## src/rtl/mmu_mem_controller_if.sv

```systemverilog
// CPU-side mmu_* request bus and word-wide backing-memory port for mmu_mem_controller.
// master = requester/memory side, slave = the controller itself.
interface mmu_mem_controller_if #(parameter int MEM_ADDR_WIDTH = 16);
  logic                      mmu_read_enable;
  logic                      mmu_write_enable;
  logic                      mmu_mem_signed_read;
  logic [1:0]                mmu_mem_data_width;
  logic [31:0]               mmu_address;
  logic [31:0]               mmu_data_in;
  logic                      mmu_mem_ready;
  logic [31:0]               mmu_data_out;
  logic                      mmu_misaligned;
  logic                      mem_req;
  logic                      mem_we;
  logic [MEM_ADDR_WIDTH-1:0] mem_addr;
  logic [31:0]               mem_wdata;
  logic [3:0]                mem_wstrb;
  logic                      mem_ack;
  logic [31:0]               mem_rdata;

  modport master (
    output mmu_read_enable, mmu_write_enable, mmu_mem_signed_read, mmu_mem_data_width,
           mmu_address, mmu_data_in, mem_ack, mem_rdata,
    input  mmu_mem_ready, mmu_data_out, mmu_misaligned,
           mem_req, mem_we, mem_addr, mem_wdata, mem_wstrb
  );

  modport slave (
    input  mmu_read_enable, mmu_write_enable, mmu_mem_signed_read, mmu_mem_data_width,
           mmu_address, mmu_data_in, mem_ack, mem_rdata,
    output mmu_mem_ready, mmu_data_out, mmu_misaligned,
           mem_req, mem_we, mem_addr, mem_wdata, mem_wstrb
  );
endinterface

```

## src/rtl/mmu_mem_controller.sv

```systemverilog
// Byte/half/word mmu_* requests -> word transactions with strobes, aligned/extended read data.
// MMU_MISALIGNED_SPLIT_EN: split word-crossing accesses in two; otherwise reject them as misaligned.
module mmu_mem_controller #(
  parameter int MEM_ADDR_WIDTH = 16
) (
  input logic               clk,
  input logic               reset_n,
  mmu_mem_controller_if.slave bus
);

`ifdef MMU_MISALIGNED_SPLIT_EN
  typedef enum logic [1:0] {IDLE = 2'd0, ACC0 = 2'd1, DONE = 2'd2, ACC1 = 2'd3} state_e;
`else
  typedef enum logic [1:0] {IDLE = 2'd0, ACC0 = 2'd1, DONE = 2'd2} state_e;
`endif

  state_e                    state_q, state_d;
  logic                      ready_q, ready_d;
  logic                      misaligned_q, misaligned_d;
  logic [31:0]               data_out_q, data_out_d;
  logic                      mem_req_q, mem_req_d;
  logic                      mem_we_q, mem_we_d;
  logic [MEM_ADDR_WIDTH-1:0] mem_addr_q, mem_addr_d;
  logic [31:0]               mem_wdata_q, mem_wdata_d;
  logic [3:0]                mem_wstrb_q, mem_wstrb_d;
  logic [1:0]                off_q, off_d;
  logic [1:0]                width_q, width_d;
  logic                      signed_q, signed_d;
  logic                      we_q, we_d;

  logic [1:0]  off;
  logic [3:0]  mask;
  logic [3:0]  wstrb_lo;
  logic [31:0] wdata_lo;
  logic        split;
  logic        unused_addr;

  assign off         = bus.mmu_address[1:0];
  assign unused_addr = ^bus.mmu_address[31:MEM_ADDR_WIDTH+2];

  always_comb begin
    case (bus.mmu_mem_data_width)
      2'b00:   mask = 4'b0001;
      2'b01:   mask = 4'b0011;
      default: mask = 4'b1111;
    endcase
  end

  assign split = ((bus.mmu_mem_data_width == 2'b01) && (off == 2'd3)) ||
                 (bus.mmu_mem_data_width[1] && (off != 2'd0));

`ifdef MMU_MISALIGNED_SPLIT_EN
  logic [3:0]  wstrb_hi, wstrb_hi_q, wstrb_hi_d;
  logic [31:0] wdata_hi, wdata_hi_q, wdata_hi_d;
  logic [31:0] rd0_q, rd0_d;
  logic        split_q, split_d;
  assign {wdata_hi, wdata_lo} = {32'b0, bus.mmu_data_in} << {off, 3'b000};
  assign {wstrb_hi, wstrb_lo} = {4'b0, mask} << off;
`else
  assign wdata_lo = bus.mmu_data_in << {off, 3'b000};
  assign wstrb_lo = mask << off;
`endif

  // Little-endian extract from {word1, word0}, then truncate and extend to 32 bits.
  function automatic logic [31:0] extract(input logic [63:0] words, input logic [1:0] o,
                                          input logic [1:0] w, input logic sg);
    logic [31:0] sh;
    sh = 32'(words >> {o, 3'b000});
    case (w)
      2'b00:   extract = {{24{sg & sh[7]}}, sh[7:0]};
      2'b01:   extract = {{16{sg & sh[15]}}, sh[15:0]};
      default: extract = sh;
    endcase
  endfunction

  always_comb begin
    state_d      = state_q;
    ready_d      = 1'b0;
    misaligned_d = 1'b0;
    data_out_d   = data_out_q;
    mem_req_d    = mem_req_q;
    mem_we_d     = mem_we_q;
    mem_addr_d   = mem_addr_q;
    mem_wdata_d  = mem_wdata_q;
    mem_wstrb_d  = mem_wstrb_q;
    off_d        = off_q;
    width_d      = width_q;
    signed_d     = signed_q;
    we_d         = we_q;
`ifdef MMU_MISALIGNED_SPLIT_EN
    wstrb_hi_d   = wstrb_hi_q;
    wdata_hi_d   = wdata_hi_q;
    rd0_d        = rd0_q;
    split_d      = split_q;
`endif
    case (state_q)
      IDLE: begin
        if (bus.mmu_write_enable || bus.mmu_read_enable) begin
          off_d      = off;
          width_d    = bus.mmu_mem_data_width;
          signed_d   = bus.mmu_mem_signed_read;
          we_d       = bus.mmu_write_enable;
          mem_addr_d = bus.mmu_address[MEM_ADDR_WIDTH+1:2];
`ifdef MMU_MISALIGNED_SPLIT_EN
          split_d     = split;
          wstrb_hi_d  = wstrb_hi;
          wdata_hi_d  = wdata_hi;
          state_d     = ACC0;
          mem_req_d   = 1'b1;
          mem_we_d    = bus.mmu_write_enable;
          mem_wstrb_d = wstrb_lo;
          mem_wdata_d = wdata_lo;
`else
          if (split) begin
            // Rejected: no memory traffic, complete immediately with zero data.
            state_d      = DONE;
            ready_d      = 1'b1;
            misaligned_d = 1'b1;
            data_out_d   = 32'h0;
          end else begin
            state_d     = ACC0;
            mem_req_d   = 1'b1;
            mem_we_d    = bus.mmu_write_enable;
            mem_wstrb_d = wstrb_lo;
            mem_wdata_d = wdata_lo;
          end
`endif
        end
      end
      ACC0: begin
        if (bus.mem_ack) begin
`ifdef MMU_MISALIGNED_SPLIT_EN
          rd0_d = bus.mem_rdata;
          if (split_q) begin
            state_d     = ACC1;
            mem_addr_d  = mem_addr_q + 1'b1;
            mem_wstrb_d = wstrb_hi_q;
            mem_wdata_d = wdata_hi_q;
          end else
`endif
          begin
            state_d   = DONE;
            ready_d   = 1'b1;
            mem_req_d = 1'b0;
            mem_we_d  = 1'b0;
            if (!we_q) data_out_d = extract({32'h0, bus.mem_rdata}, off_q, width_q, signed_q);
          end
        end
      end
`ifdef MMU_MISALIGNED_SPLIT_EN
      ACC1: begin
        if (bus.mem_ack) begin
          state_d   = DONE;
          ready_d   = 1'b1;
          mem_req_d = 1'b0;
          mem_we_d  = 1'b0;
          if (!we_q) data_out_d = extract({bus.mem_rdata, rd0_q}, off_q, width_q, signed_q);
        end
      end
`endif
      default: state_d = IDLE;
    endcase
  end

  always_ff @(posedge clk or negedge reset_n) begin
    if (!reset_n) begin
      state_q      <= IDLE;
      ready_q      <= 1'b0;
      misaligned_q <= 1'b0;
      data_out_q   <= 32'h0;
      mem_req_q    <= 1'b0;
      mem_we_q     <= 1'b0;
      mem_addr_q   <= '0;
      mem_wdata_q  <= 32'h0;
      mem_wstrb_q  <= 4'h0;
      off_q        <= 2'd0;
      width_q      <= 2'd0;
      signed_q     <= 1'b0;
      we_q         <= 1'b0;
`ifdef MMU_MISALIGNED_SPLIT_EN
      wstrb_hi_q   <= 4'h0;
      wdata_hi_q   <= 32'h0;
      rd0_q        <= 32'h0;
      split_q      <= 1'b0;
`endif
    end else begin
      state_q      <= state_d;
      ready_q      <= ready_d;
      misaligned_q <= misaligned_d;
      data_out_q   <= data_out_d;
      mem_req_q    <= mem_req_d;
      mem_we_q     <= mem_we_d;
      mem_addr_q   <= mem_addr_d;
      mem_wdata_q  <= mem_wdata_d;
      mem_wstrb_q  <= mem_wstrb_d;
      off_q        <= off_d;
      width_q      <= width_d;
      signed_q     <= signed_d;
      we_q         <= we_d;
`ifdef MMU_MISALIGNED_SPLIT_EN
      wstrb_hi_q   <= wstrb_hi_d;
      wdata_hi_q   <= wdata_hi_d;
      rd0_q        <= rd0_d;
      split_q      <= split_d;
`endif
    end
  end

  assign bus.mmu_mem_ready  = ready_q;
  assign bus.mmu_misaligned = misaligned_q;
  assign bus.mmu_data_out   = data_out_q;
  assign bus.mem_req        = mem_req_q;
  assign bus.mem_we         = mem_we_q;
  assign bus.mem_addr       = mem_addr_q;
  assign bus.mem_wdata      = mem_wdata_q;
  assign bus.mem_wstrb      = mem_wstrb_q;

endmodule

```

## src/flat_wrapper.sv

```systemverilog
// flat-port wrapper written by rule: the top's interface ports become plain ports
module mmu_mem_controller_flat 
#(
  parameter int MEM_ADDR_WIDTH = 16
)
  (clk, reset_n, bus_mmu_read_enable, bus_mmu_write_enable, bus_mmu_mem_signed_read, bus_mmu_mem_data_width, bus_mmu_address, bus_mmu_data_in, bus_mem_ack, bus_mem_rdata, bus_mmu_mem_ready, bus_mmu_data_out, bus_mmu_misaligned, bus_mem_req, bus_mem_we, bus_mem_addr, bus_mem_wdata, bus_mem_wstrb);
  mmu_mem_controller_if #(.MEM_ADDR_WIDTH(MEM_ADDR_WIDTH)) bus_i ();
  input logic clk;
  input logic reset_n;
  input wire logic [$bits(bus_i.mmu_read_enable)-1:0] bus_mmu_read_enable;
  input wire logic [$bits(bus_i.mmu_write_enable)-1:0] bus_mmu_write_enable;
  input wire logic [$bits(bus_i.mmu_mem_signed_read)-1:0] bus_mmu_mem_signed_read;
  input wire logic [$bits(bus_i.mmu_mem_data_width)-1:0] bus_mmu_mem_data_width;
  input wire logic [$bits(bus_i.mmu_address)-1:0] bus_mmu_address;
  input wire logic [$bits(bus_i.mmu_data_in)-1:0] bus_mmu_data_in;
  input wire logic [$bits(bus_i.mem_ack)-1:0] bus_mem_ack;
  input wire logic [$bits(bus_i.mem_rdata)-1:0] bus_mem_rdata;
  output wire logic [$bits(bus_i.mmu_mem_ready)-1:0] bus_mmu_mem_ready;
  output wire logic [$bits(bus_i.mmu_data_out)-1:0] bus_mmu_data_out;
  output wire logic [$bits(bus_i.mmu_misaligned)-1:0] bus_mmu_misaligned;
  output wire logic [$bits(bus_i.mem_req)-1:0] bus_mem_req;
  output wire logic [$bits(bus_i.mem_we)-1:0] bus_mem_we;
  output wire logic [$bits(bus_i.mem_addr)-1:0] bus_mem_addr;
  output wire logic [$bits(bus_i.mem_wdata)-1:0] bus_mem_wdata;
  output wire logic [$bits(bus_i.mem_wstrb)-1:0] bus_mem_wstrb;
  assign bus_i.mmu_read_enable = bus_mmu_read_enable;
  assign bus_i.mmu_write_enable = bus_mmu_write_enable;
  assign bus_i.mmu_mem_signed_read = bus_mmu_mem_signed_read;
  assign bus_i.mmu_mem_data_width = bus_mmu_mem_data_width;
  assign bus_i.mmu_address = bus_mmu_address;
  assign bus_i.mmu_data_in = bus_mmu_data_in;
  assign bus_i.mem_ack = bus_mem_ack;
  assign bus_i.mem_rdata = bus_mem_rdata;
  assign bus_mmu_mem_ready = bus_i.mmu_mem_ready;
  assign bus_mmu_data_out = bus_i.mmu_data_out;
  assign bus_mmu_misaligned = bus_i.mmu_misaligned;
  assign bus_mem_req = bus_i.mem_req;
  assign bus_mem_we = bus_i.mem_we;
  assign bus_mem_addr = bus_i.mem_addr;
  assign bus_mem_wdata = bus_i.mem_wdata;
  assign bus_mem_wstrb = bus_i.mem_wstrb;
  mmu_mem_controller #(.MEM_ADDR_WIDTH(MEM_ADDR_WIDTH)) u_core (.clk(clk), .reset_n(reset_n), .bus(bus_i));
endmodule
```

## config.mk

```make
export PLATFORM = asap7
export DESIGN_NAME = mmu_mem_controller_flat
export DESIGN_NICKNAME = d
export VERILOG_FILES = /design/src/rtl/mmu_mem_controller_if.sv /design/src/rtl/mmu_mem_controller.sv /design/src/flat_wrapper.sv
export SDC_FILE = /design/constraint.sdc
export NUM_CORES = 1
export LEC_CHECK = 0
export BUFFER_PORTS_ARGS = -buffer_cell BUFx2_ASAP7_75t_R
export CORE_UTILIZATION = 43
export CORNER = BC
export DETAILED_ROUTE_END_ITERATION = 10
export PLACE_DENSITY = 0.68
export SLEW_MARGIN = 15
export SYNTH_ARGS = -nofsm -noshare
export SYNTH_HDL_FRONTEND = slang
export SYNTH_SLANG_ARGS = --single-unit
```

## constraint.sdc

```tcl
# times in ps, capacitances in fF
create_clock -name clk -period 590 [get_ports clk]
set_input_delay 0 -clock clk [delete_from_list [all_inputs] [get_ports clk]]
set_output_delay 0 -clock clk [all_outputs]
set_load 5 [all_outputs]
```

# Word-level counts from Yosys, hierarchy flattened
# Index checks and enable logic that the tools add are counted.
# op_classes
n_eq_ne	9
shift	3
mux	23
bitwise	3
n_reduce_logical	14
# ops
operator	n
32-bit 2-to-1 mux	4
32-bit one-hot mux with 2 select lines	2
32-bit by 5-bit left shift with 32-bit output	1
32-bit by 5-bit right shift with 32-bit output	1
1-bit 2-to-1 mux	9
4-bit one-hot mux with 2 select lines	1
2-bit by 1-bit == test with 1-bit output (second input constant)	3
2-bit logical NOT	3
2-bit 2-to-1 mux	3
2-bit inequality test (second input constant)	3
1-bit one-hot mux with 2 select lines	3
5-bit AND reduction	1
2-bit by 1-bit inequality test with 1-bit output (second input constant)	2
2-bit one-hot mux with 2 select lines	1
2-bit AND reduction	2
4-bit AND reduction	1
2-bit nonzero test	2
4-bit by 2-bit left shift with 4-bit output	1
3-bit AND reduction	1
1-bit bitwise AND	2
2-bit == test (second input constant)	1
1-bit logical AND	2
1-bit logical OR	2
1-bit NOT	1
# totals
register_bits	96
in_bits	104
out_inout_bits	88

# Logic depth before layout (Yosys ltp)
# Gate-level depths: netlist of the first run.
# depth
ltp_word	6
depth_mapped	8
ltp_nobuf	5

# Least setup slack after synthesis of the first run
# OpenSTA, ideal clock, no wires.
# synth_path
kind	reg2reg
start	register u_core.off_q[0]
end	register u_core.data_out_q[21], in the netlist u_core.bus.mmu_data_out[21]
setup_time_ps	14.9
t_arrival_ps	208.7
required_ps	575.1
path_slack_ps	366.5
stages_incl_launch_ff	8
cell_sequence	DFFASRHQNx1 > INVx3 > OA211x2 > OR5x1 > BUFx6f > AOI21x1 > BUFx6f > AO221x2
# synth_between
elab_chain_len	6
word_cells_on_any_way	7
# synth_rtl
item	line_no	source
start: declaration	mmu_mem_controller.sv:26	logic [1:0] off_q, off_d;
start signal: assignment	mmu_mem_controller.sv:176	off_q <= 2'd0;
start signal: assignment	mmu_mem_controller.sv:196	off_q <= off_d;
32-bit by 5-bit right shift with 32-bit output *	mmu_mem_controller.sv:68	sh = 32'(words >> {o, 3'b000});
1-bit bitwise AND (on tied branches)	mmu_mem_controller.sv:71, mmu_mem_controller.sv:70	
32-bit one-hot mux with 2 select lines *	mmu_mem_controller.sv:69	case (w)
32-bit 2-to-1 mux *	mmu_mem_controller.sv:146	if (!we_q) data_out_d = extract({32'h0, bus.mem_rdata}, off_q, width_q, signed_q);
32-bit 2-to-1 mux *	mmu_mem_controller.sv:131	if (bus.mem_ack) begin
32-bit one-hot mux with 2 select lines *	mmu_mem_controller.sv:96	case (state_q)
end signal: assignment	mmu_mem_controller.sv:190	data_out_q <= data_out_d;
end: declaration	mmu_mem_controller.sv:20	logic [31:0] data_out_q, data_out_d;
# Mark *: on every way between the ends. The rest lies on a longest branch, timed or not. The select of a mux whose other input is x is not followed.
# A chain may end at the register's enable or synchronous reset.

# Final worst setup path of the first run
# layout_path
start	register u_core.off_q[0]
end	register u_core.data_out_q[30], in the netlist u_core.bus.mmu_data_out[30]
# The elaborated chain is that of the path after synthesis.

==> metrics.txt, run 1 <==
# TYPE chip_impl_metric gauge
chip_impl_info{name="run_status",value="finished, final reports clean"} 1
chip_impl_metric{name="timing_worst_slew_pin_value",unit="ps"} 229.6
chip_impl_metric{name="num_vias",unit=""} 7021
chip_impl_metric{name="fill_cells",unit=""} 866
chip_impl_metric{name="floorplan.rows",unit=""} 48
chip_impl_metric{name="finalClockSkew",unit="ps"} 3.071
chip_impl_info{name="grt_setup_unrepaired",value="false"} 1
chip_impl_metric{name="drt-initial-drc-count",unit=""} 159
chip_impl_metric{name="max-cap-violations",unit=""} 0
chip_impl_metric{name="placeableCoreArea",unit="um2"} 171.5
chip_impl_info{name="synth_top_flop_cell",value="DFFASRHQNx1"} 1
chip_impl_info{name="crit_path_start_kind",value="flop"} 1
chip_impl_metric{name="postSynthRegisterBits",unit=""} 96
chip_impl_info{name="endpoint_kind",value="flop"} 1
chip_impl_metric{name="area.growth.synth_to_final",unit="%"} 42.51
chip_impl_metric{name="post-place-ws",unit="ps"} 225.3
chip_impl_info{name="critPathSlowestCell",value="DFFASRHQNx1"} 1
chip_impl_metric{name="netlist_area",unit="um2"} 76.15
chip_impl_metric{name="cts-hold-fix-buffers",unit=""} 182
chip_impl_metric{name="crit_fanout",unit=""} 34
chip_impl_metric{name="synth-async-reset-ratio",unit="%"} 100.0
chip_impl_metric{name="num-nets-final",unit=""} 1093
chip_impl_metric{name="average_wire_per_cell_in_the_routed_design",unit="um"} 1.945
chip_impl_metric{name="critical_path.n_buffers_inverters",unit=""} 2
chip_impl_metric{name="globalRoute.totalOverflow",unit=""} 0
chip_impl_metric{name="first_global_vias",unit=""} 6636
chip_impl_metric{name="die_x",unit="um"} 15.31
chip_impl_metric{name="die_area",unit="um2"} 234.3
chip_impl_metric{name="num_antenna_cells",unit=""} 0
chip_impl_metric{name="setup_tns",unit="ps"} 0
chip_impl_metric{name="clk_pin_slew",unit="ps"} 21
chip_impl_metric{name="cts.repair_timing.setup_buffer_count",unit=""} 0
chip_impl_metric{name="drive_gt1_share",unit="%"} 50.20
chip_impl_metric{name="final-hold-violation-count",unit=""} 0
chip_impl_metric{name="grtUsageTotal",unit="%"} 11.14
chip_impl_metric{name="number_of_cts_inserted_buffers",unit=""} 9
chip_impl_metric{name="sequential_cell_area",unit="um2"} 36.39
chip_impl_metric{name="synth-seq-area-share",unit="%"} 47.79
chip_impl_metric{name="first_pass_iters",unit=""} 5
chip_impl_metric{name="timing.critical_path.required",unit="ps"} 626
chip_impl_metric{name="yosysUniqueCellTypes",unit=""} 29
chip_impl_metric{name="syn_inst",unit=""} 554
chip_impl_metric{name="maxClockFrequency",unit="GHz"} 2.575
chip_impl_metric{name="post-route-period-util",unit="%"} 65.82
chip_impl_metric{name="gp_congestion",unit=""} 0.5825
chip_impl_metric{name="slew_headroom",unit="%"} 28.26
chip_impl_metric{name="drcViolationCount",unit=""} 0
chip_impl_metric{name="max_stage_delay",unit="ps"} 117
chip_impl_metric{name="pin_count",unit=""} 192
chip_impl_metric{name="setup_ws",unit="ps"} 201.6
chip_impl_metric{name="crit_arrival",unit="ps"} 425
chip_impl_metric{name="worstSkewPairLatency",unit="ps"} 49
chip_impl_metric{name="drt.antenna.violating_nets",unit=""} 0
chip_impl_metric{name="yosysWarnings",unit=""} 1
chip_impl_metric{name="power.density_cell_area",unit="mW/mm2"} 13160
chip_impl_metric{name="ir_drop",unit="V"} 0.003404
chip_impl_info{name="clock-root-buffer",value="BUFx4"} 1
chip_impl_metric{name="die_h",unit="um"} 15.31
chip_impl_metric{name="multiInputGateArea",unit="um2"} 31.94
chip_impl_metric{name="wire_length_of_the_first_global_routing_pass",unit="um"} 3309
chip_impl_info{name="hold_path.class",value="primary input to flop"} 1
chip_impl_metric{name="dpl.hpwl",unit="um"} 1422
chip_impl_metric{name="tritoncts_num_sinks",unit=""} 96
chip_impl_metric{name="cts.repair.resized",unit=""} 0
chip_impl_metric{name="avgSynthCellArea",unit="um2"} 0.1375
chip_impl_metric{name="h-tree-depth",unit=""} 3
chip_impl_info{name="crit_path_cell_trace",value="INVx3 -> OA211x2 -> OR5x1 -> AOI21x1 -> AO221x2 -> BUFx2"} 1
chip_impl_info{name="worstSetupPathType",value="flop to flop"} 1
chip_impl_info{name="tritoncts_clock_tree",value="built"} 1
chip_impl_metric{name="routed_wl",unit="um"} 2120
chip_impl_metric{name="viasPerCell",unit=""} 6.441
chip_impl_metric{name="total_leakage_power",unit="nW"} 51.99
chip_impl_metric{name="timing.final.setup_violations",unit=""} 0
chip_impl_metric{name="clock_path_buffers",unit=""} 2
chip_impl_metric{name="final_count_of_pins_violating_max_slew",unit=""} 0
chip_impl_metric{name="port_buffers",unit=""} 177
chip_impl_metric{name="initial_core_util",unit="%"} 44.41
chip_impl_metric{name="grt_max_degree",unit=""} 53
chip_impl_metric{name="period_minus_slack",unit="ps"} 388.4
chip_impl_info{name="cpLargestDelayFamily",value="compound AO/OA/AOI/OAI gates"} 1
report_power, final:
part           internal (mW)  switching (mW)
Clock                 0.0564          0.0866
Combinational          0.364           0.450
Sequential             0.384          0.0874
area by class of cell:
type	instances	area share [%]
Sequential cell	96	33.53
Multi-Input combinational cell	308	29.44
Timing Repair Buffer	363	24.40
Inverter	115	4.676
Tie cell	96	3.869
Tap cell	96	2.580
Clock buffer	12	1.196
Clock inverter	4	0.3090
metal layers:
metal  wire, um  up-vias  global-route usage, %  share of wire, %
M1            -     2612                      -                 -
M2          711     3723                  24.91                34
M3         1022      573                  22.43                48
M4          295      107                  3.643                14
M5           89        4                  3.648               4.2
M6            0        2                      0                 0
M7            1        -                      0             0.047
cell usage after synthesis, types with 2 or more instances:
cell type | number | share of area [%]
INVx1 | 113 | 6.5
DFFASRHQNx1 | 96 | 48
AO21x1 | 70 | 8.0
AND2x2 | 63 | 7.2
BUFx2 | 31 | 3.0
AOI21x1 | 26 | 4.0
NAND2x1 | 18 | 2.1
OA211x2 | 18 | 2.8
AO221x1 | 15 | 2.9
OAI21x1 | 14 | 2.1
OA21x2 | 12 | 1.6
OR2x2 | 12 | 1.4
AO221x2 | 10 | 2.1
AO22x1 | 9 | 1.6
AO32x1 | 9 | 1.4
OAI22x1 | 9 | 1.7
OR3x1 | 9 | 1.0
NOR2x1 | 4 | 0.46
BUFx6f | 3 | 0.57
AND3x1 | 2 | 0.23
NAND2x2 | 2 | 0.38
OR5x1 | 2 | 0.31
worst paths after layout:
kind                                                            to  slack [ps]  cells after the start                            startpoint
min in group asynchronous   u_core.bus.mmu_data_out[6]$_DFFE_PN0P_           3                      4                               reset_n
max reg2reg                u_core.bus.mmu_data_out[30]$_DFFE_PN0P_         202                      6           u_core.off_q[0]$_DFFE_PN0P_
max in group asynchronous  u_core.bus.mmu_data_out[18]$_DFFE_PN0P_         538                      4                               reset_n
min reg2reg                   u_core.bus.mem_wdata[24]$_DFFE_PN0P_          38                      1  u_core.bus.mem_wdata[24]$_DFFE_PN0P_
min                            u_core.bus.mem_wdata[3]$_DFFE_PN0P_           2                      5                    bus_mmu_data_in[3]
max                        u_core.bus.mmu_data_out[30]$_DFFE_PN0P_         202                      6           u_core.off_q[0]$_DFFE_PN0P_
metrics by stage:
| stage | instance area [um2] | hold slack, ps | power, mW | util [%] | instances |
|---|---|---|---|---|---|
| 2_1_floorplan | 80.31 | -16.90 | 1.043 | - | 649 |
| 3_3_place_gp | 93.40 | 8.708 | 1.215 | 54.47 | 889 |
| 3_5_place_dp | 93.40 | 9.335 | 1.223 | 54.47 | 889 |
| 4_1_cts | 108.3 | -0.7228 | 1.426 | 63.16 | 1087 |
| 5_1_grt | 108.5 | 0.2868 | 1.475 | 63.29 | 1090 |
| 6_report | 108.5 | 1.592 | 1.428 | 63.29 | 1090 |
cell families (layout without fill, tap and decap cells):
logic type	count (synthesis)	after routing	synth area share, %
flip-flops	96	96	47.79
buffers and inverters	149	494	10.20
AO/OA/AOI/OAI	194	194	28.59
AND/OR/NAND/NOR	114	114	13.36
other	1	96	0.05744
flip-flops by register name (all words and copies together) (netlist names):
register	cells
u_core.bus.mem_wdata	32
u_core.bus.mmu_data_out	32
u_core.bus.mem_addr	16
u_core.bus.mem_wstrb	4
u_core.off_q	2
u_core.state_q	2
u_core.width_q	2
u_core.bus.mem_req	1
u_core.bus.mem_we	1
u_core.bus.mmu_mem_ready	1
u_core.bus.mmu_misaligned	1
u_core.signed_q	1
u_core.we_q	1
tightest hold or removal path, delay by kind of cell:
family / cells / cell delay [ps]
AOI/OAI and AO/OA: 1 / 15
buffers and inverters: 4 / 49
layout by cell type, fill, tap and decap left out, types with 9 or more instances in the layout:
master	count
AO221x1	15
AO221x2	10
OR2x2	12
AO32x1	9
BUFx4	9
OAI21x1	14
TIEHIx1	96
AOI21x1	26
NAND2x1	18
OAI22x1	9
BUFx2	364
DFFASRHQNx1	96
INVx1	113
OA21x2	12
OA211x2	18
OR3x1	9
AO22x1	9
AND2x2	63
AO21x1	70
Power figures use the tool's default switching activity.
==> run 2: changes to the inputs <==
- ABC_AREA: default -> 1
- PLACE_DENSITY: 0.68 -> 0.7
- clock period: 590 -> 321 ps (I/O delays scaled with it)
==> metrics.txt, run 2 <==
# TYPE chip_impl_metric gauge
chip_impl_info{name="clock-root-buffer",value="BUFx4"} 1
chip_impl_metric{name="fill_cells",unit=""} 1032
chip_impl_metric{name="dpl.hpwl",unit="um"} 1430
chip_impl_metric{name="h-tree-depth",unit=""} 3
chip_impl_metric{name="grtUsageTotal",unit="%"} 10.44
chip_impl_metric{name="number_of_cts_inserted_buffers",unit=""} 9
chip_impl_metric{name="netlist_area",unit="um2"} 83.62
chip_impl_metric{name="finish.utilization",unit="%"} 63.29
chip_impl_metric{name="postPlaceCellArea",unit="um2"} 101.2
chip_impl_metric{name="tritoncts_num_sinks",unit=""} 96
chip_impl_metric{name="timing.critical_path.required",unit="ps"} 357
chip_impl_metric{name="yosysUniqueCellTypes",unit=""} 29
chip_impl_metric{name="drt-initial-drc-count",unit=""} 199
chip_impl_metric{name="final-instance-count-excl-fill",unit=""} 1253
chip_impl_metric{name="finalClockSkew",unit="ps"} 3.056
chip_impl_info{name="synth_commonest_cells",value="INVx1 (132), AO21x1 (98), DFFASRHQNx1 (96)"} 1
chip_impl_info{name="grt_setup_unrepaired",value="false"} 1
chip_impl_metric{name="num_antenna_cells",unit=""} 0
chip_impl_metric{name="placeableCoreArea",unit="um2"} 191.1
chip_impl_metric{name="average_wire_per_cell_in_the_routed_design",unit="um"} 1.745
chip_impl_metric{name="timing.final.setup_violations",unit=""} 0
chip_impl_metric{name="sequential_cell_area",unit="um2"} 36.39
chip_impl_metric{name="post-route-period-util",unit="%"} 76.42
chip_impl_metric{name="placedCellCount",unit=""} 991
chip_impl_metric{name="final-hold-violation-count",unit=""} 1
chip_impl_metric{name="drt.antenna.violating_nets",unit=""} 0
chip_impl_info{name="worstSetupPathType",value="flop to flop"} 1
chip_impl_info{name="synthTopCellsByArea",value="DFFASRHQNx1 (44%), AO21x1 (10%), INVx1 (6.9%), NOR2x1 (6.2%), OAI21x1 (5.3%)"} 1
chip_impl_metric{name="drive_gt1_share",unit="%"} 46.66
chip_impl_metric{name="clk_pin_slew",unit="ps"} 22
chip_impl_metric{name="crit_arrival",unit="ps"} 282
chip_impl_metric{name="max-cap-violations",unit=""} 0
chip_impl_metric{name="design_area",unit="um2"} 120.9
chip_impl_metric{name="synth-async-reset-ratio",unit="%"} 100.0
chip_impl_metric{name="worstSkewPairLatency",unit="ps"} 49
chip_impl_metric{name="multiInputGateArea",unit="um2"} 37.72
chip_impl_metric{name="maxClockFrequency",unit="GHz"} 4.077
chip_impl_metric{name="initial_core_util",unit="%"} 43.76
chip_impl_info{name="violations",value="hold timing"} 1
chip_impl_info{name="final_cell_mix",value="BUFx2 (424), INVx1 (132), AO21x1 (98)"} 1
chip_impl_metric{name="die_h",unit="um"} 15.94
chip_impl_metric{name="globalRoute.totalOverflow",unit=""} 0
chip_impl_metric{name="num-nets-final",unit=""} 1250
chip_impl_metric{name="pin_count",unit=""} 192
chip_impl_metric{name="total_leakage_power",unit="nW"} 58.09
chip_impl_metric{name="routed_wl",unit="um"} 2187
chip_impl_metric{name="num_vias",unit=""} 7489
chip_impl_metric{name="timing_worst_slew_pin_value",unit="ps"} 183.4
chip_impl_metric{name="power.density_cell_area",unit="mW/mm2"} 25000
chip_impl_info{name="tritoncts_clock_tree",value="built"} 1
chip_impl_info{name="run_status",value="finished, violations left"} 1
chip_impl_metric{name="grt_max_degree",unit=""} 56
chip_impl_metric{name="setup_tns",unit="ps"} 0
chip_impl_metric{name="cts.repair.resized",unit=""} 0
chip_impl_metric{name="avgSynthCellArea",unit="um2"} 0.1292
chip_impl_info{name="post-synth-top-area-cell",value="DFFASRHQNx1"} 1
chip_impl_info{name="hold_path.class",value="primary input to async pin"} 1
chip_impl_info{name="endpoint_kind",value="flop"} 1
chip_impl_metric{name="area.growth.synth_to_final",unit="%"} 44.64
chip_impl_info{name="synth_top_flop_cell",value="DFFASRHQNx1"} 1
chip_impl_metric{name="die_area",unit="um2"} 254.2
chip_impl_metric{name="final_count_of_pins_violating_max_slew",unit=""} 0
chip_impl_metric{name="wire_length_of_the_first_global_routing_pass",unit="um"} 3366
chip_impl_metric{name="syn_inst",unit=""} 647
chip_impl_metric{name="synth-seq-area-share",unit="%"} 43.52
chip_impl_metric{name="r2r_slack",unit="ps"} 76
chip_impl_metric{name="period_minus_slack",unit="ps"} 245.3
chip_impl_metric{name="clock_path_buffers",unit=""} 2
chip_impl_metric{name="gp_congestion",unit=""} 0.5562
chip_impl_metric{name="first_global_vias",unit=""} 7134
chip_impl_metric{name="slew_headroom",unit="%"} 42.69
chip_impl_metric{name="drcViolationCount",unit=""} 0
chip_impl_info{name="most_common_cell_after_layout_fill_and_taps_aside",value="BUFx2"} 1
chip_impl_info{name="crit_path_start_kind",value="flop"} 1
chip_impl_metric{name="viasPerCell",unit=""} 5.977
chip_impl_metric{name="crit_fanout",unit=""} 32
chip_impl_metric{name="port_buffers",unit=""} 177
chip_impl_metric{name="ir_drop",unit="V"} 0.006939
chip_impl_metric{name="portion_of_synthesized_cell_area_occupied_by_the_leading_cell_type",unit="%"} 43.52
chip_impl_metric{name="first_pass_iters",unit=""} 4
chip_impl_metric{name="yosysWarnings",unit=""} 1
chip_impl_metric{name="fin_worst_hold_slack",unit="ps"} -1.038
chip_impl_metric{name="postSynthRegisterBits",unit=""} 96
chip_impl_info{name="synth.most_common_cell",value="INVx1"} 1
chip_impl_metric{name="floorplan.rows",unit=""} 51
chip_impl_metric{name="total_power",unit="mW"} 3.023
chip_impl_metric{name="die_x",unit="um"} 15.94
run 2: path summary, 6_finish.rpt:
check                                          startpoint                                       to  cells past startpoint
min in group clk                        bus_mem_rdata[25]  u_core.bus.mmu_data_out[17]$_DFFE_PN0P_                      7
max in group asynchronous                         reset_n  u_core.bus.mmu_data_out[14]$_DFFE_PN0P_                      5
setup reg to reg            u_core.state_q[0]$_DFFE_PN0P_   u_core.bus.mmu_data_out[4]$_DFFE_PN0P_                      7
hold / removal                                    reset_n      u_core.bus.mem_addr[10]$_DFFE_PN0P_                      5
hold reg to reg            u_core.bus.mem_req$_DFFE_PN0P_           u_core.bus.mem_req$_DFFE_PN0P_                      1
setup / recovery            u_core.state_q[0]$_DFFE_PN0P_   u_core.bus.mmu_data_out[4]$_DFFE_PN0P_                      7
run 2: cell type report:
type / instances / area share, %
clock inverter: 3 / 0.2170
tie: 96 / 3.472
sequential: 96 / 30.09
inverter: 136 / 5.027
timing repair buffer: 432 / 26.24
tap: 102 / 2.459
clock buffer: 13 / 1.302
multi-input combinational: 375 / 31.19
run 2: worst max-delay path, stage by stage (launching register included):
cell and delay [ps]:
DFFASRHQNx1 52, INVx1 10, AND2x2 24, NAND2x1 10
AOI22x1 19, NAND3x2 44, OAI21x1 27, BUFx2 18
run 2: kinds of logic after synthesis:
logic type,count (synthesis),share of synthesized area [%]
AO/OA/AOI/OAI,238,30.11
flip-flops,96,43.52
other,1,0.05231
buffers and inverters,175,11.32
AND/OR/NAND/NOR,137,15.00
run 2: what timing repair did:
| action | 4_1_cts | 5_1_grt |
|---|---|---|
| hold buffers | 205 | 41 |
| setup buffers | 0 | 0 |
| endpoints found under the hold margin | 133 | 41 |
run 2: where the power goes:
part	total (mW)	internal [mW]	switching [mW]	leakage, nW
registers	0.836	0.702	0.135	10.5
clock network	0.283	0.126	0.157	1.46
logic	1.90	0.801	1.10	46.1
total	3.02	1.63	1.39	58.1
run 2: layer usage:
metal	global-route usage, %	routed length (um)	vias to the layer above
M1	-	-	2962
M2	21.85	701	3916
M3	21.60	1110	486
M4	3.471	248	123
M5	4.128	127	2
M6	0	0	0
M7	0	0	-
run 2: stage by stage:
stage | hold slack (ps) | setup slack, ps
2_1_floorplan | -16.90 | 133.1
3_3_place_gp | 14.73 | 90.15
3_5_place_dp | 14.86 | 89.29
4_1_cts | -16.90 | 85.48
5_1_grt | -0.5216 | 70.57
6_report | -1.038 | 75.70
==> run 3: changes to the inputs <==
- clock period: 321 -> 200 ps (I/O delays scaled with it)
==> metrics.txt, run 3 (same netlist as run 2, synthesis figures left out) <==
# TYPE chip_impl_metric gauge
chip_impl_metric{name="timing_worst_slew_pin_value",unit="ps"} 102.9
chip_impl_info{name="clock-root-buffer",value="BUFx4"} 1
chip_impl_info{name="setup.worst_path.start",value="u_core.state_q[1]$_DFFE_PN0P_"} 1
chip_impl_info{name="crit-reg2reg-launch",value="u_core.state_q[1]$_DFFE_PN0P_"} 1
chip_impl_metric{name="power.density_cell_area",unit="mW/mm2"} 39980
chip_impl_metric{name="max-cap-violations",unit=""} 0
chip_impl_info{name="run_status",value="finished, final reports clean"} 1
chip_impl_metric{name="postPlaceCellArea",unit="um2"} 102.8
chip_impl_metric{name="clk_pin_slew",unit="ps"} 21
chip_impl_metric{name="area.growth.synth_to_final",unit="%"} 45.55
chip_impl_info{name="endpoint_kind",value="flop"} 1
chip_impl_metric{name="routed_wl",unit="um"} 2260
chip_impl_info{name="most_common_cell_after_layout_fill_and_taps_aside",value="BUFx2"} 1
chip_impl_metric{name="grt_max_degree",unit=""} 43
chip_impl_metric{name="setup_tns",unit="ps"} 0
chip_impl_metric{name="crit_arrival",unit="ps"} 232
chip_impl_metric{name="total_power",unit="mW"} 4.865
chip_impl_metric{name="p_sw",unit="mW"} 2.247
chip_impl_info{name="tritoncts_clock_tree",value="built"} 1
chip_impl_metric{name="timing.final.setup_violations",unit=""} 0
chip_impl_info{name="crit_path_start_kind",value="flop"} 1
chip_impl_metric{name="power.share.switching",unit="%"} 46.18
chip_impl_metric{name="final_count_of_pins_violating_max_slew",unit=""} 0
chip_impl_metric{name="slew_headroom",unit="%"} 67.86
chip_impl_metric{name="power.combinational.fraction",unit="%"} 63.5
chip_impl_metric{name="total_leakage_power",unit="nW"} 59.20
chip_impl_info{name="grt_setup_unrepaired",value="false"} 1
chip_impl_metric{name="ir_drop",unit="V"} 0.01016
chip_impl_metric{name="worstSkewPairLatency",unit="ps"} 49
chip_impl_metric{name="period_minus_slack",unit="ps"} 196.0
chip_impl_metric{name="gp_congestion",unit=""} 0.5572
chip_impl_metric{name="average_wire_per_cell_in_the_routed_design",unit="um"} 1.798
chip_impl_metric{name="r2r.worst_path.cells",unit=""} 6
chip_impl_metric{name="r2r_slack",unit="ps"} 4
chip_impl_metric{name="h-tree-depth",unit=""} 3
chip_impl_metric{name="num-nets-final",unit=""} 1256
chip_impl_metric{name="initial_core_util",unit="%"} 43.76
chip_impl_metric{name="port_buffers",unit=""} 177
chip_impl_metric{name="pin_count",unit=""} 192
chip_impl_metric{name="globalRoute.totalOverflow",unit=""} 0
chip_impl_metric{name="timing.critical_path.required",unit="ps"} 236
chip_impl_metric{name="first_pass_iters",unit=""} 4
chip_impl_metric{name="finalClockSkew",unit="ps"} 2.973
chip_impl_metric{name="maxClockFrequency",unit="GHz"} 5.103
chip_impl_info{name="worstSetupPathType",value="flop to flop"} 1
chip_impl_info{name="rr_endpoint",value="u_core.bus.mem_addr[15]$_DFFE_PN0P_"} 1
chip_impl_metric{name="post-route-period-util",unit="%"} 97.99
chip_impl_metric{name="drcViolationCount",unit=""} 0
chip_impl_metric{name="drive_gt1_share",unit="%"} 46.84
chip_impl_metric{name="design_area",unit="um2"} 121.7
chip_impl_metric{name="drt.antenna.violating_nets",unit=""} 0
chip_impl_metric{name="power_report.internal_total",unit="mW"} 2.618
chip_impl_metric{name="num_vias",unit=""} 7650
chip_impl_info{name="final_cell_mix",value="BUFx2 (415), INVx1 (132), AO21x1 (98)"} 1
chip_impl_metric{name="hold_crit_depth",unit=""} 5
chip_impl_metric{name="die_x",unit="um"} 15.94
chip_impl_metric{name="cts.repair_timing.setup_buffer_count",unit=""} 0
chip_impl_info{name="hold-path-endpoint",value="u_core.width_q[0]$_DFFE_PN0P_"} 1
chip_impl_metric{name="fill_cells",unit=""} 1032
chip_impl_metric{name="wire_length_of_the_first_global_routing_pass",unit="um"} 3451
chip_impl_metric{name="dpl.hpwl",unit="um"} 1468
chip_impl_metric{name="die_h",unit="um"} 15.94
chip_impl_metric{name="grtUsageTotal",unit="%"} 10.65
chip_impl_metric{name="floorplan.rows",unit=""} 51
chip_impl_metric{name="clock_path_buffers",unit=""} 2
chip_impl_metric{name="placeableCoreArea",unit="um2"} 191.1
chip_impl_metric{name="first_global_vias",unit=""} 7265
chip_impl_metric{name="drt-initial-drc-count",unit=""} 228
chip_impl_metric{name="viasPerCell",unit=""} 6.086
chip_impl_metric{name="tritoncts_num_sinks",unit=""} 96
chip_impl_metric{name="final-hold-violation-count",unit=""} 0
chip_impl_metric{name="finish.utilization",unit="%"} 63.68
chip_impl_info{name="hold_path.class",value="primary input to flop"} 1
chip_impl_metric{name="pwr-share-seq",unit="%"} 27.5
chip_impl_metric{name="number_of_cts_inserted_buffers",unit=""} 9
chip_impl_metric{name="share_clk_of_total_power",unit="%"} 9.0
chip_impl_metric{name="die_area",unit="um2"} 254.2
chip_impl_metric{name="num_antenna_cells",unit=""} 0
chip_impl_info{name="hold_path_origin",value="bus_mmu_mem_data_width[0]"} 1
chip_impl_metric{name="crit_fanout",unit=""} 42
run 3: area by class of cell:
class / instances / area [um2] / share of cell area (%)
Timing Repair Buffer: 438 / 32.72 / 26.88
Clock buffer: 12 / 1.458 / 1.198
Multi-Input combinational cell: 375 / 37.72 / 30.99
Tap cell: 102 / 2.974 / 2.444
Sequential cell: 96 / 36.39 / 29.90
Clock inverter: 2 / 0.1604 / 0.1318
Tie cell: 96 / 4.199 / 3.450
Inverter: 136 / 6.080 / 4.996
run 3: how the worst max path moves through the flow:
stage / to / slack (ps)
after floorplan: u_core.bus.mmu_data_out[21]$_DFFE_PN0P_ / 12
after global placement: u_core.bus.mmu_data_out[30]$_DFFE_PN0P_ / 13
after detailed placement: u_core.bus.mmu_data_out[27]$_DFFE_PN0P_ / 12
after CTS: u_core.bus.mem_addr[0]$_DFFE_PN0P_ / 7
after global routing: u_core.bus.mmu_data_out[20]$_DFFE_PN0P_ / 0.3
final: u_core.bus.mem_addr[15]$_DFFE_PN0P_ / 4
run 3: routing by layer:
| layer | GRT usage [%] | routed length [um] |
|---|---|---|
| M7 | 0 | 0 |
| M6 | 0 | 0 |
| M5 | 4.145 | 126 |
| M4 | 3.660 | 257 |
| M3 | 21.91 | 1145 |
| M2 | 22.40 | 730 |
run 3: worst max-delay path, stage by stage (launching register included):
cell and delay (ps):
DFFASRHQNx1 51, NAND2x2 18, NOR2x2 17, BUFx4f 29, NOR2x1 16, AO21x1 14
BUFx2 13
run 3: what timing repair did:
action                                 CTS  global route
hold buffers                           205            32
setup endpoints to repair                0            13
gates resized for setup                  0             2
endpoints found under the hold margin  173            36
run 3: per-stage QoR:
step,hold slack (ps),cells,worst slack [ps]
after floorplan,-16.90,742,12.06
after global placement,9.146,1006,12.86
after detailed placement,8.626,1006,11.67
after CTS,-10.88,1225,6.710
after global routing,0.08819,1257,0.2578
final,0.8821,1257,4.022
run 3: power groups by stage:
stage / Sequential, mW / Combinational [mW] / Clock [mW]
2_1_floorplan: 1.32 / 2.26 / 0
3_3_place_gp: 1.36 / 2.77 / 0
3_5_place_dp: 1.35 / 2.79 / 0
4_1_cts: 1.34 / 3.06 / 0.438
5_1_grt: 1.36 / 3.21 / 0.460
6_report: 1.34 / 3.09 / 0.436
